[src/rtl/qvalue_max_select.sv]
// Sequential arg-max over a stream of (neighbour ID, Q-value) entries; the winner is held on a valid/ready output.
// Optional macro QMAX_TIEBREAK_LATEST_EN: on equal Q-values the later entry wins instead of the earlier one.
module qvalue_max_select #(
    parameter int ID_W  = 8,
    parameter int CNT_W = 9
) (
    input  logic             clk,
    input  logic             nrst,
    input  logic             start,
    input  logic             in_valid,
    output logic             in_ready,
    input  logic [15:0]      in_q,
    input  logic [ID_W-1:0]  in_id,
    input  logic             in_last,
    output logic             out_valid,
    input  logic             out_ready,
    output logic [15:0]      out_q,
    output logic [ID_W-1:0]  out_id,
    output logic [CNT_W-1:0] out_count
);

    typedef enum logic [1:0] {
        ST_IDLE = 2'd0,
        ST_SCAN = 2'd1,
        ST_DONE = 2'd2
    } state_t;

    localparam logic [CNT_W-1:0] CNT_MAX = {CNT_W{1'b1}};
    localparam logic [CNT_W-1:0] CNT_ONE = CNT_W'(1);

    state_t            state_q, state_d;
    logic [15:0]       best_val_q, best_val_d;
    logic [ID_W-1:0]   best_id_q, best_id_d;
    logic [CNT_W-1:0]  count_q, count_d;
    logic              first_q, first_d;
    logic              in_ready_q, in_ready_d;
    logic              out_valid_q, out_valid_d;
    logic              accept_s;
    logic              take_s;

    assign accept_s = in_valid && in_ready_q;

`ifdef QMAX_TIEBREAK_LATEST_EN
    assign take_s = first_q || (in_q >= best_val_q);
`else
    assign take_s = first_q || (in_q > best_val_q);
`endif

    // Next-state and datapath update; handshake flags follow the next state so they stay registered.
    always_comb begin
        state_d    = state_q;
        best_val_d = best_val_q;
        best_id_d  = best_id_q;
        count_d    = count_q;
        first_d    = first_q;
        case (state_q)
            ST_IDLE: begin
                if (start) begin
                    state_d    = ST_SCAN;
                    best_val_d = 16'd0;
                    best_id_d  = '0;
                    count_d    = '0;
                    first_d    = 1'b1;
                end else begin
                    state_d = ST_IDLE;
                end
            end
            ST_SCAN: begin
                if (accept_s) begin
                    if (count_q == CNT_MAX) begin
                        count_d = count_q;
                    end else begin
                        count_d = count_q + CNT_ONE;
                    end
                    if (take_s) begin
                        best_val_d = in_q;
                        best_id_d  = in_id;
                    end else begin
                        best_val_d = best_val_q;
                        best_id_d  = best_id_q;
                    end
                    first_d = 1'b0;
                    if (in_last) begin
                        state_d = ST_DONE;
                    end else begin
                        state_d = ST_SCAN;
                    end
                end else begin
                    state_d = ST_SCAN;
                end
            end
            ST_DONE: begin
                if (out_ready) begin
                    state_d = ST_IDLE;
                end else begin
                    state_d = ST_DONE;
                end
            end
            default: begin
                state_d = ST_IDLE;
            end
        endcase
        in_ready_d  = (state_d == ST_SCAN);
        out_valid_d = (state_d == ST_DONE);
    end

    // State and result registers with synchronous active-low reset.
    always_ff @(posedge clk) begin
        if (!nrst) begin
            state_q     <= ST_IDLE;
            best_val_q  <= 16'd0;
            best_id_q   <= '0;
            count_q     <= '0;
            first_q     <= 1'b0;
            in_ready_q  <= 1'b0;
            out_valid_q <= 1'b0;
        end else begin
            state_q     <= state_d;
            best_val_q  <= best_val_d;
            best_id_q   <= best_id_d;
            count_q     <= count_d;
            first_q     <= first_d;
            in_ready_q  <= in_ready_d;
            out_valid_q <= out_valid_d;
        end
    end

    assign in_ready  = in_ready_q;
    assign out_valid = out_valid_q;
    assign out_q     = best_val_q;
    assign out_id    = best_id_q;
    assign out_count = count_q;

endmodule

[config.mk]
export PLATFORM = ihp-sg13g2
export DESIGN_NAME = qvalue_max_select
export DESIGN_NICKNAME = d
export VERILOG_FILES = /design/src/rtl/qvalue_max_select.sv
export SDC_FILE = /design/constraint.sdc
export NUM_CORES = 1
export LEC_CHECK = 0
export BUFFER_PORTS_ARGS = -buffer_cell sg13g2_buf_4
export CAP_MARGIN = 20
export CORE_ASPECT_RATIO = 1.2
export CORE_MARGIN = 20
export CORE_UTILIZATION = 54
export DETAILED_ROUTE_END_ITERATION = 8
export PLACE_DENSITY_LB_ADDON = 0.15
export SLEW_MARGIN = 20
export SYNTH_ARGS = -nofsm -noshare
export SYNTH_HDL_FRONTEND = slang
export SYNTH_SLANG_ARGS = --single-unit
export TNS_END_PERCENT = 1
[constraint.sdc]
create_clock -name clk -period 2 [get_ports clk]
set_input_delay 0.4 -clock clk [delete_from_list [all_inputs] [get_ports clk]]
set_output_delay 0.4 -clock clk [all_outputs]
set_load 0.005 [all_outputs]
Yosys cells after proc, flatten, opt, wreduce, memory -nomap -nowiden --
Cells that the tools add are included. W data, S select, Z words.
Operators by class: equality and inequality tests 9, $add $sub $neg 1, multiplexer cells 20, reductions and logical operators 7, order comparisons 1
Operator list (count):
- $mux W16 | 3
- $pmux W16 S2 | 1
- $mux W9 | 3
- $mux W8 | 3
- $pmux W9 S2 | 1
- $gt A16 B16 Y1 | 1
- $pmux W8 S2 | 1
- $add A9 B1 Y9 const B | 1
- $eq A9 B9 Y1 const B | 1
- $ne A2 B2 Y1 const B | 4
- $reduce_and A4 Y1 | 2
- $mux W2 | 3
- $pmux W2 S3 | 1
- $eq A2 B1 Y1 const B | 2
- $eq A2 B2 Y1 const B | 2
- $mux W1 | 3
- $reduce_and A3 Y1 | 1
- $logic_not A2 Y1 | 1
- $pmux W1 S2 | 1
- $reduce_bool A2 Y1 | 1
- $logic_and A1 B1 Y1 | 1
- $logic_or A1 B1 Y1 | 1
Storage, ports and cells: output and inout port bits 35, bits of input ports 30, word-level logic and storage cells 45, register bits after elaboration 38

Longest topological paths before layout --
Gate-level depths: netlist of the first run.
depth in word-level cells 5, depth in mapped cells 9

Least setup slack after synthesis of the first run --
Ideal clock, no wire load.
kind input to register, from in in_q[15], to reg best_val_q[2], in the netlist out_q[2], path buffers 2, library setup time 122 ps, stages 9, arrival 1475 ps, setup slack 404 ps, cells stage by stage nor2b_1 > nor2_1 > nand4_1 > nor4_2 > o21ai_1 > a221oi_1 > buf_4 > buf_16 > mux2_1
On the way: cells in the longest elaborated chain, start to end 4
RTL lines:
- start, declared | line 12 | input logic [15:0] in_q,
- $gt A16 B16 Y1 | line 46 | assign take_s = first_q || (in_q > best_val_q);
- $logic_or A1 B1 Y1 | line 46
- $ne A2 B2 Y1 (no line)
- $reduce_and A4 Y1 (no line)
- end signal, assigned | line 119 | best_val_q <= best_val_d;
- end, declared | line 32 | logic [15:0] best_val_q, best_val_d;
No other way between the ends. A chain may end at the register's enable or synchronous reset.

Worst setup path in the final report of the first run --
from in in_q[14], to reg best_val_q[11], in the netlist out_q[11]
Same word-level chain as after synthesis.

==> flow_summary.yaml, run 1 <==
setup_path:
  r2r_start: "out_q[14]$_SDFFE_PN0P_"
  worstRegToRegCells: 9
  reg2reg_to: "out_q[11]$_SDFFE_PN0P_"
  worstPathRequired_ns: 2.11
  critPathKind: "in -> reg"
  critPathBufInv: 3
  cp_cell_sequence: "buf_4, xor2_1, a21oi_2, nand4_1, nor4_2, o21ai_1, a221oi_1, buf_1, buf_2, mux2_2"
  cp_top_family: "compound AO/OA/AOI/OAI gates"
  endpoint_kind: "register"
  critPathLaunchType: "input port"
  slowest_delay_ns: 0.23
  path_max_fanout: 4
  cp.arrival_ns: 1.79
  cp_slowest_cell: "a221oi_1"
  r2r_slack_ns: 0.32
drt:
  wl_metal2_mm: 4.79
  detail_route.wirelength_mm: 8.21
  drc: 0
  drt_iter0_markers: 87
  highest_layer: "Metal5"
  wl_metal4_um: 162
  wl_per_cell_um: 22.4
  metal3WireLength_mm: 3.25
  ant_nets: 0
  via_per_inst: 5.29
  vias: 1941
  drtPass1Iterations: 4
floorplanning:
  n_tap_cell: 0
  die_w_um: 120
  coreArea_um2: 7190
  num_rows: 24
  pin_count: 65
  dieArea_um2: 16200
  die_y_um: 136
  start_util_pct: 57.2
job:
  drv_cap: 0
synthesis:
  netlist_instances: 250
  synthFlopType: "dfrbpq_1"
  syn_avg_cell_area_um2: 16.4
  yosysSeqAreaShare_pct: 42.9
  post-synth-top-area-fraction_pct: 42.9
  ys_warn_count: 1
  yosys.area.top_type: "dfrbpq_1"
  netlist_area_um2: 4110
  synth-seq-cells: 36
  ys_top_cells_by_area: "dfrbpq_1 43%, mux2_1 8.8%, and3_1 5.9%"
  synth.most_common_cell: "dfrbpq_1"
  yosysUniqueCellTypes: 30
  synthTopCellsByCount: "36 x dfrbpq_1, 24 x and2_1, 20 x mux2_1, 19 x and3_1, 16 x nor2_1"
clock_tree:
  clockRootBuffer: "buf_4"
  htree_levels: 3
  cts_setup_buffers: 0
  clock_path_buffers: 2
  clock_latency_ns: 0.22
  clkTransAtPathRegs_ns: 0.04
  clock-sinks: 36
  cts_tree: "done"
  hold_buffers: 0
  post_cts_resized: 0
  cts_buffers: 9
global_route:
  grt_pass1_wl_mm: 12.9
  grt_overflow: 0
  grt_pass1_vias: 2058
  antenna_found_initial: 0
  grt_max_degree: 9
  track_usage_pct: 7.30
timing:
  tightest_slew_ns: 0.348
  fin_crit_ns: 1.69
  fmax_ghz: 0.593
  rsz0062_at_grt: "no"
  setup_viol: 0
  drv_fanout: 0
  period_share_pct: 84.3
  tns_ns: 0
  hold_viol_final: 0
  clock-skew-final_ns: 0.00598
  finalMaxSlewViolations: 0
  max_slew_margin_pct: 86.1
min_path:
  hold_path.class: "reg -> reg"
  holdPathEnd: "out_count[8]$_SDFFE_PN0P_"
  worstHoldPathCells: 2
  hp-start: "out_count[8]$_SDFFE_PN0P_"
place:
  gp_congestion: 0.536
  portBuffers: 64
  dp_hpwl_mm: 6.79
status:
  status: "finished, final reports clean"
layout:
  layout-drive-gt1-share_pct: 22.9
  synthToLayoutAreaGrowth_pct: 32.3
  diodes: 0
  nNetsFinal: 395
  fin_util_pct: 75.7
power:
  p_per_area_nw_per_um2: 291
  max-vdd-ir-drop_mv: 4.92
  power.leakage_uw: 0.145
[how the worst max path moves through the flow]
stage          slack, ns                    from                endpoint  cells past startpoint
2_1_floorplan       0.40                in_q[15]   out_q[2]$_SDFFE_PN0P_                      9
5_1_grt             0.21  out_q[14]$_SDFFE_PN0P_  out_q[10]$_SDFFE_PN0P_                      9
6_report            0.31                in_q[14]  out_q[11]$_SDFFE_PN0P_                     10
4_1_cts             0.33  out_q[14]$_SDFFE_PN0P_  out_q[11]$_SDFFE_PN0P_                      9
3_3_place_gp        0.12                in_q[15]  out_q[11]$_SDFFE_PN0P_                     10
3_5_place_dp        0.10                in_q[14]  out_q[11]$_SDFFE_PN0P_                     10
[through the flow]
step	std cells	power [uW]	setup WS (ns)	cell area, um^2	hold WS (ns)
3_5_place_dp	354	1250	0.104	5290	0.329
6_report	367	1580	0.313	5440	0.337
4_1_cts	367	1590	0.325	5440	0.342
5_1_grt	367	1640	0.214	5440	0.350
2_1_floorplan	285	1170	0.404	4370	0.286
3_3_place_gp	354	1250	0.118	5290	0.302
[worst reg2reg max path: stages (launching register included)]
cell and delay, ns:
dfrbpq_1 0.21, xor2_1 0.13, a21oi_2 0.09, nand4_1 0.15, nor4_2 0.21, o21ai_1 0.08
a221oi_1 0.23, buf_1 0.15, buf_2 0.13, mux2_2 0.19
[report_power, final]
part,switching (uW),internal [uW]
Sequential,14.4,1000
Combinational,97.7,127
Clock,171,171
[layout make-up]
| cell class | count | area (um^2) |
|---|---|---|
| clock buffer | 9 | 131 |
| clock inverter | 4 | 21.8 |
| fill | 333 | 1750 |
| inverter | 14 | 76.2 |
| multi-input combinational | 187 | 2090 |
| sequential | 36 | 1760 |
| tie | 36 | 261 |
| timing repair buffer | 81 | 1090 |
[state kept, by name, summed over array words and instances, names as in the netlist]
signal / cells
first_q: 1
in_ready: 1
out_count: 9
out_id: 8
out_q: 16
out_valid: 1
[metal layers]
metal	vias to the layer above	global-route usage [%]
Metal4	2	0
Metal2	829	20.5
Metal1	1079	-
Metal3	31	10.1
Metal5	-	0
[layout by cell type, fill, tap and decap left out]
cell type  instances
nand3_1            6
tiehi             36
nand2b_1          11
nor2b_1           11
nand2_1            9
a21oi_2            1
buf_2              1
a21o_1             3
o21ai_1           12
mux2_1            20
nand3b_1           1
buf_1             13
nor4_1             3
buf_4             74
and3_1            19
inv_1             18
buf_8              2
a221oi_1           4
xnor2_1            6
and2_1            24
mux2_2             4
nand2_2            1
nand4_1            2
nor3_1            14
nor4_2             1
dfrbpq_1          36
nor2_1            16
or4_1              1
xor2_1             8
a21oi_1           10
[logic make-up after synthesis]
| kind of cell | after synthesis | synth area share (%) |
|---|---|---|
| buffers and inverters | 26 | 6.05 |
| other | 1 | 0.177 |
| flip-flops | 36 | 42.9 |
| AND/OR/NAND/NOR | 119 | 27.6 |
| XOR/XNOR | 14 | 4.94 |
| multiplexers | 24 | 10.8 |
| AO/OA/AOI/OAI | 30 | 7.55 |
(Power assumes the default switching activity.)
==> run 2, diff against run 1 <==
Settings changed: ABC_AREA set to 1.
Clock period 2 ns to 1.7 ns, I/O delays scaled along.
==> run 2 against run 1 <==
Compared with the run above: worst hold slack lost 0.045 ns; non-clock buffer count grew 3; sequential share of layout area grew 0.44 points; via count grew 13%; combinational power grew 71%; first-iteration DRC count grew 28%.
==> flow_summary.yaml, run 2 <==
status:
  status: "finished, final reports clean"
clock_tree:
  post_cts_resized: 0
  htree_levels: 3
  clock_latency_ns: 0.22
  cts_buffers: 9
  hold_buffers: 0
  clock-sinks: 36
  clkTransAtPathRegs_ns: 0.04
  cts_tree: "done"
  clock_path_buffers: 2
  clockRootBuffer: "buf_4"
  cts_setup_buffers: 0
synthesis:
  syn_avg_cell_area_um2: 12.5
  yosysSeqAreaShare_pct: 44.0
  post-synth-top-area-fraction_pct: 44.0
  ys_warn_count: 1
  netlist_area_um2: 4010
  synthTopCellsByCount: "81 x nand2_1, 60 x nor2_1, 39 x inv_1, 36 x dfrbpq_1, 30 x nand3_1"
  ys_top_cells_by_area: "dfrbpq_1 44%, nand2_1 15%, nor2_1 11%"
  yosys.area.top_type: "dfrbpq_1"
  synth.most_common_cell: "nand2_1"
  synthFlopType: "dfrbpq_1"
  netlist_instances: 321
  yosysUniqueCellTypes: 24
  synth-seq-cells: 36
power:
  max-vdd-ir-drop_mv: 4.40
  power.leakage_uw: 0.134
  p_per_area_nw_per_um2: 381
timing:
  fmax_ghz: 0.702
  rsz0062_at_grt: "no"
  setup_viol: 0
  max_slew_margin_pct: 92.0
  finalMaxSlewViolations: 0
  period_share_pct: 83.8
  tns_ns: 0
  hold_viol_final: 0
  clock-skew-final_ns: 0.00755
  drv_fanout: 0
  fin_crit_ns: 1.42
  tightest_slew_ns: 0.201
  worst_slack_ns: 0.275
layout:
  layout-drive-gt1-share_pct: 19.5
  final_common_cell: "nand2_1"
  diodes: 0
  synthToLayoutAreaGrowth_pct: 33.8
  fin_util_pct: 75.6
  multi_input_area_um2: 1890
  largest_reg_flops: 16
  nNetsFinal: 468
  seqCellArea_um2: 1760
  fillers: 377
  final_cell_mix: "81 x nand2_1, 73 x buf_4, 60 x nor2_1"
  design_area_um2: 5370
setup_path:
  critPathKind: "reg -> reg"
  cp_top_family: "simple AND/OR/NAND/NOR gates"
  cp.arrival_ns: 1.53
  cp_slowest_cell: "dfrbpq_1"
  worstPathRequired_ns: 1.80
  crit_start: "out_q[14]$_SDFFE_PN0P_"
  critPathBufInv: 2
  path_max_fanout: 8
  slowest_delay_ns: 0.22
  endpoint_kind: "register"
  cp_cell_sequence: "xnor2_1, nand3_1, nand2b_1, nor2_2, nand2_1, nand2_1, nand2_1, nand2_2, buf_2, buf_2, nand3_1, nand2_1, nor2_1"
  cp_common_cell: "nand2_1"
  r2r_start: "out_q[14]$_SDFFE_PN0P_"
  critPathLaunchType: "register"
floorplanning:
  coreArea_um2: 7100
  die_y_um: 134
  num_rows: 24
  die_w_um: 119
  dieArea_um2: 16000
  n_tap_cell: 0
  start_util_pct: 56.5
  pin_count: 65
place:
  dpl_cell_area_um2: 5200
  gp_congestion: 0.525
  dp_hpwl_mm: 6.98
  portBuffers: 64
  place_ws_ns: 0.0998
drt:
  wl_metal2_mm: 4.87
  wl_metal4_um: 289
  metal3WireLength_mm: 3.25
  wl_per_cell_um: 19.1
  ant_nets: 0
  drc: 0
  via_per_inst: 4.99
  drtPass1Iterations: 4
  drt_iter0_markers: 111
  vias: 2197
  detail_route.wirelength_mm: 8.41
min_path:
  hold_path.class: "in -> reg"
  hp-start: "nrst"
global_route:
  grt_overflow: 0
  track_usage_pct: 7.51
  grt_pass1_wl_mm: 13.2
  grt_max_degree: 9
  grt_pass1_vias: 2135
  antenna_found_initial: 0
job:
  drv_cap: 0
[run 2: changes by cell type after synthesis, moves of 9 or more]
cell / before / now
nand2b_1: 11 / 2
nand2_1: 9 / 81
nor2_1: 16 / 60
and2_1: 24 / 0
inv_1: 14 / 39
and3_1: 19 / 0
mux2_1: 20 / 0
nand3_1: 6 / 30
[run 2: per-layer routing]
metal	GRT usage, %	share of wire, %	up-vias
Metal1	-	-	1225
Metal2	21.6	58	918
Metal3	9.94	39	54
Metal4	0.0910	3.4	0
Metal5	0	0	-
[run 2: cells by family (layout without fill, tap and decap cells)]
group,count (synthesis),count (layout),synth area share [%]
other,1,36,0.181
buffers and inverters,53,137,8.87
DFF,36,36,44.0
AOI/OAI and AO/OA,30,30,7.05
xor gates and xnor gates,2,2,0.724
and+or+nand+nor,199,199,39.2
[run 2: worst reg2reg max path, stage delays in order, from the launching register on]
cell	delay [ns]
dfrbpq_1	0.22
xnor2_1	0.13
nand3_1	0.13
nand2b_1	0.12
nor2_2	0.08
nand2_1	0.06
nand2_1	0.04
nand2_1	0.06
nand2_2	0.05
buf_2	0.12
buf_2	0.14
nand3_1	0.09
nand2_1	0.06
nor2_1	0.04
[run 2: through the flow]
stage / power (uW) / std cells / hold WS (ns)
after CTS: 2060 / 438 / 0.284
final: 2040 / 440 / 0.292
after global routing: 2140 / 440 / 0.280
after detailed placement: 1660 / 425 / 0.291
after floorplan: 1490 / 356 / 0.279
after global placement: 1640 / 425 / 0.290
[run 2: worst paths after layout]
check | end | slack [ns] | depth (start not counted)
worst max-delay path | out_id[5]$_SDFFE_PN0P_ | 0.28 | 13
worst min register to register | out_count[8]$_SDFFE_PN0P_ | 0.30 | 2
worst max register to register | out_id[5]$_SDFFE_PN0P_ | 0.28 | 13
worst min-delay path | out_q[8]$_SDFFE_PN0P_ | 0.29 | 3
[run 2: area by class of cell]
class	count	share of cell area, %
multi-input cells	231	35.1
flip-flops and latches	36	32.9
repair buffers	84	20.1
tie cells	36	4.87
inverters	40	4.16
clock buffers	9	2.43
clock inverters	4	0.406
[run 2: power breakdown]
part	internal, uW	switching [uW]	total [uW]
logic	185	197	382
registers	1230	35.0	1260
clock network	201	198	399
total	1610	429	2040
==> run 3, diff against run 2 <==
Settings changed: CORE_UTILIZATION 54 to 48.
Clock period 1.7 ns to 1.3 ns, I/O delays scaled along.
==> run 3 against run 2 <==
Compared with the run above: the flow now finishes with violations (setup timing); non-clock buffer count is 46 higher; via count rose by 9.9%; utilization decreased by 0.70 points; critical path type unchanged; worst hold slack got worse by 0.051 ns; critical path depth down 2; clock-buffer cell count stayed put; routed wire length grew 11%; largest cell class unchanged; largest power group unchanged; critical endpoint is now out_count[1]$_SDFFE_PN0P_; sequential power increased by 31%; global-route usage rose by 0.13 points; clock power rose by 34%.
==> flow_summary.yaml, run 3 (synthesized netlist as in run 2, its figures left out) <==
job:
  drv_cap: 0
timing:
  finalMaxSlewViolations: 0
  tightest_slew_ns: 0.179
  period_share_pct: 101
  hold_viol_final: 0
  drv_fanout: 0
  rsz0062_at_grt: "yes"
  fin_crit_ns: 1.31
  clock-skew-final_ns: 0.00591
  fmax_ghz: 0.763
  setup_viol: 5
  tns_ns: -0.0215
  worst_slack_ns: -0.0109
  hold_ws_ns: 0.241
  max_slew_margin_pct: 92.9
global_route:
  grt_busiest_layer: "Metal2"
  track_usage_pct: 7.65
  grt_pass1_wl_mm: 14.8
  grt_max_degree: 9
  antenna_found_initial: 0
  metal3_usage_pct: 10.7
  grt_overflow: 0
  use_metal4_pct: 0
  grt_util_metal2_pct: 21.4
  grt_pass1_vias: 2389
layout:
  largest_reg_flops: 16
  fillers: 401
  final_common_cell: "nand2_1"
  layout-drive-gt1-share_pct: 25.1
  final_cell_mix: "79 x nand2_1, 76 x buf_4, 55 x buf_1"
  nNetsFinal: 514
  diodes: 0
  instances_no_fill: 486
  synthToLayoutAreaGrowth_pct: 46.5
clock_tree:
  cts_tree: "done"
  clock_latency_ns: 0.22
  clockRootBuffer: "buf_4"
  hold_buffers: 0
  htree_levels: 3
  cts_buffers: 9
  clock-sinks: 36
  clock_path_buffers: 2
  clkTransAtPathRegs_ns: 0.04
place:
  dpl.cell_count: 470
  gp_congestion: 0.534
  portBuffers: 64
  dp_hpwl_mm: 7.57
setup_path:
  worstPathRequired_ns: 1.38
  endpoint_kind: "register"
  critPathLaunchType: "register"
  cp_cell_sequence: "nand3_1, nor2b_1, inv_1, nor3_2, nand2_2, nor2b_2, nand3_1, nand2_2, buf_2, nor3_1, nor3_1"
  cp_slowest_cell: "dfrbpq_2"
  critPathKind: "reg -> reg"
  path_max_fanout: 6
  slowest_delay_ns: 0.20
  cp.arrival_ns: 1.39
floorplanning:
  dieArea_um2: 17300
  start_util_pct: 51.1
  die_w_um: 123
  coreArea_um2: 7850
  die_y_um: 140
  pin_count: 65
  num_rows: 25
  n_tap_cell: 0
drt:
  vias: 2414
  via_per_inst: 4.97
  metal3WireLength_mm: 3.66
  drc: 0
  drtPass1Iterations: 5
  wl_metal2_mm: 5.29
  drt_iter0_markers: 129
  wl_per_cell_um: 19.2
  detail_route.wirelength_mm: 9.34
  wl_metal4_um: 361
  ant_nets: 0
min_path:
  hold_path.class: "in -> reg"
power:
  max-vdd-ir-drop_mv: 4.54
  power.leakage_uw: 0.158
  p_per_area_nw_per_um2: 476
status:
  violations: "setup timing"
  status: "finished, violations left"
[run 3: power by group]
group | switching, uW | total, uW | internal (uW)
sequential | 42.8 | 1650 | 1610
combinational | 298 | 609 | 311
clock | 273 | 536 | 263
[run 3: metrics by stage]
step / setup WS, ns / utilization, % / instance area (um^2) / power (uW)
after floorplan: 0.0618 / - / 4270 / 1940
after global placement: -0.137 / 70.9 / 5560 / 2210
after detailed placement: -0.164 / 70.9 / 5560 / 2230
after CTS: -0.00215 / 73.7 / 5790 / 2790
after global routing: -0.131 / 74.9 / 5880 / 2940
final: -0.0109 / 74.9 / 5880 / 2800
[run 3: path summary, 6_finish.rpt]
| kind | from | to | slack, ns | depth (start not counted) |
|---|---|---|---|---|
| worst max-delay path | out_count[2]$_SDFFE_PN0P_ | out_count[1]$_SDFFE_PN0P_ | -0.01 | 11 |
| worst max register to register | out_count[2]$_SDFFE_PN0P_ | out_count[1]$_SDFFE_PN0P_ | -0.01 | 11 |
| worst min-delay path | out_ready | out_valid$_SDFF_PN0_ | 0.24 | 4 |
| worst min register to register | out_count[8]$_SDFFE_PN0P_ | out_count[8]$_SDFFE_PN0P_ | 0.31 | 2 |
[run 3: critical path: cells and delay by family (launching register included)]
kind	cells	cell delay (ns)
and+or+nand+nor	9	0.81
DFF	1	0.20
buffers and inverters	2	0.16
[run 3: repair_timing]
item | CTS | global route
cloned | 0 | 0
setup buffers | 2 | 1
endpoints found under the setup margin | 26 | 32
pin swaps | 5 | 7
resized for setup | 12 | 24
endpoints found under the hold margin | 0 | 0
[run 3: final cells by class]
class	instances	area [um^2]	area share (%)
sequential	36	1780	30.2
clock inverter	4	21.8	0.370
tie	36	261	4.44
timing repair buffer	130	1500	25.6
clock buffer	9	131	2.22
multi-input combinational	231	1960	33.3
inverter	40	227	3.86
[run 3: layer usage]
metal   up-vias  share of wire (%)
Metal1     1316                  -
Metal2     1039                 57
Metal3       56                 39
Metal4        3                3.9
Metal5        -               0.19
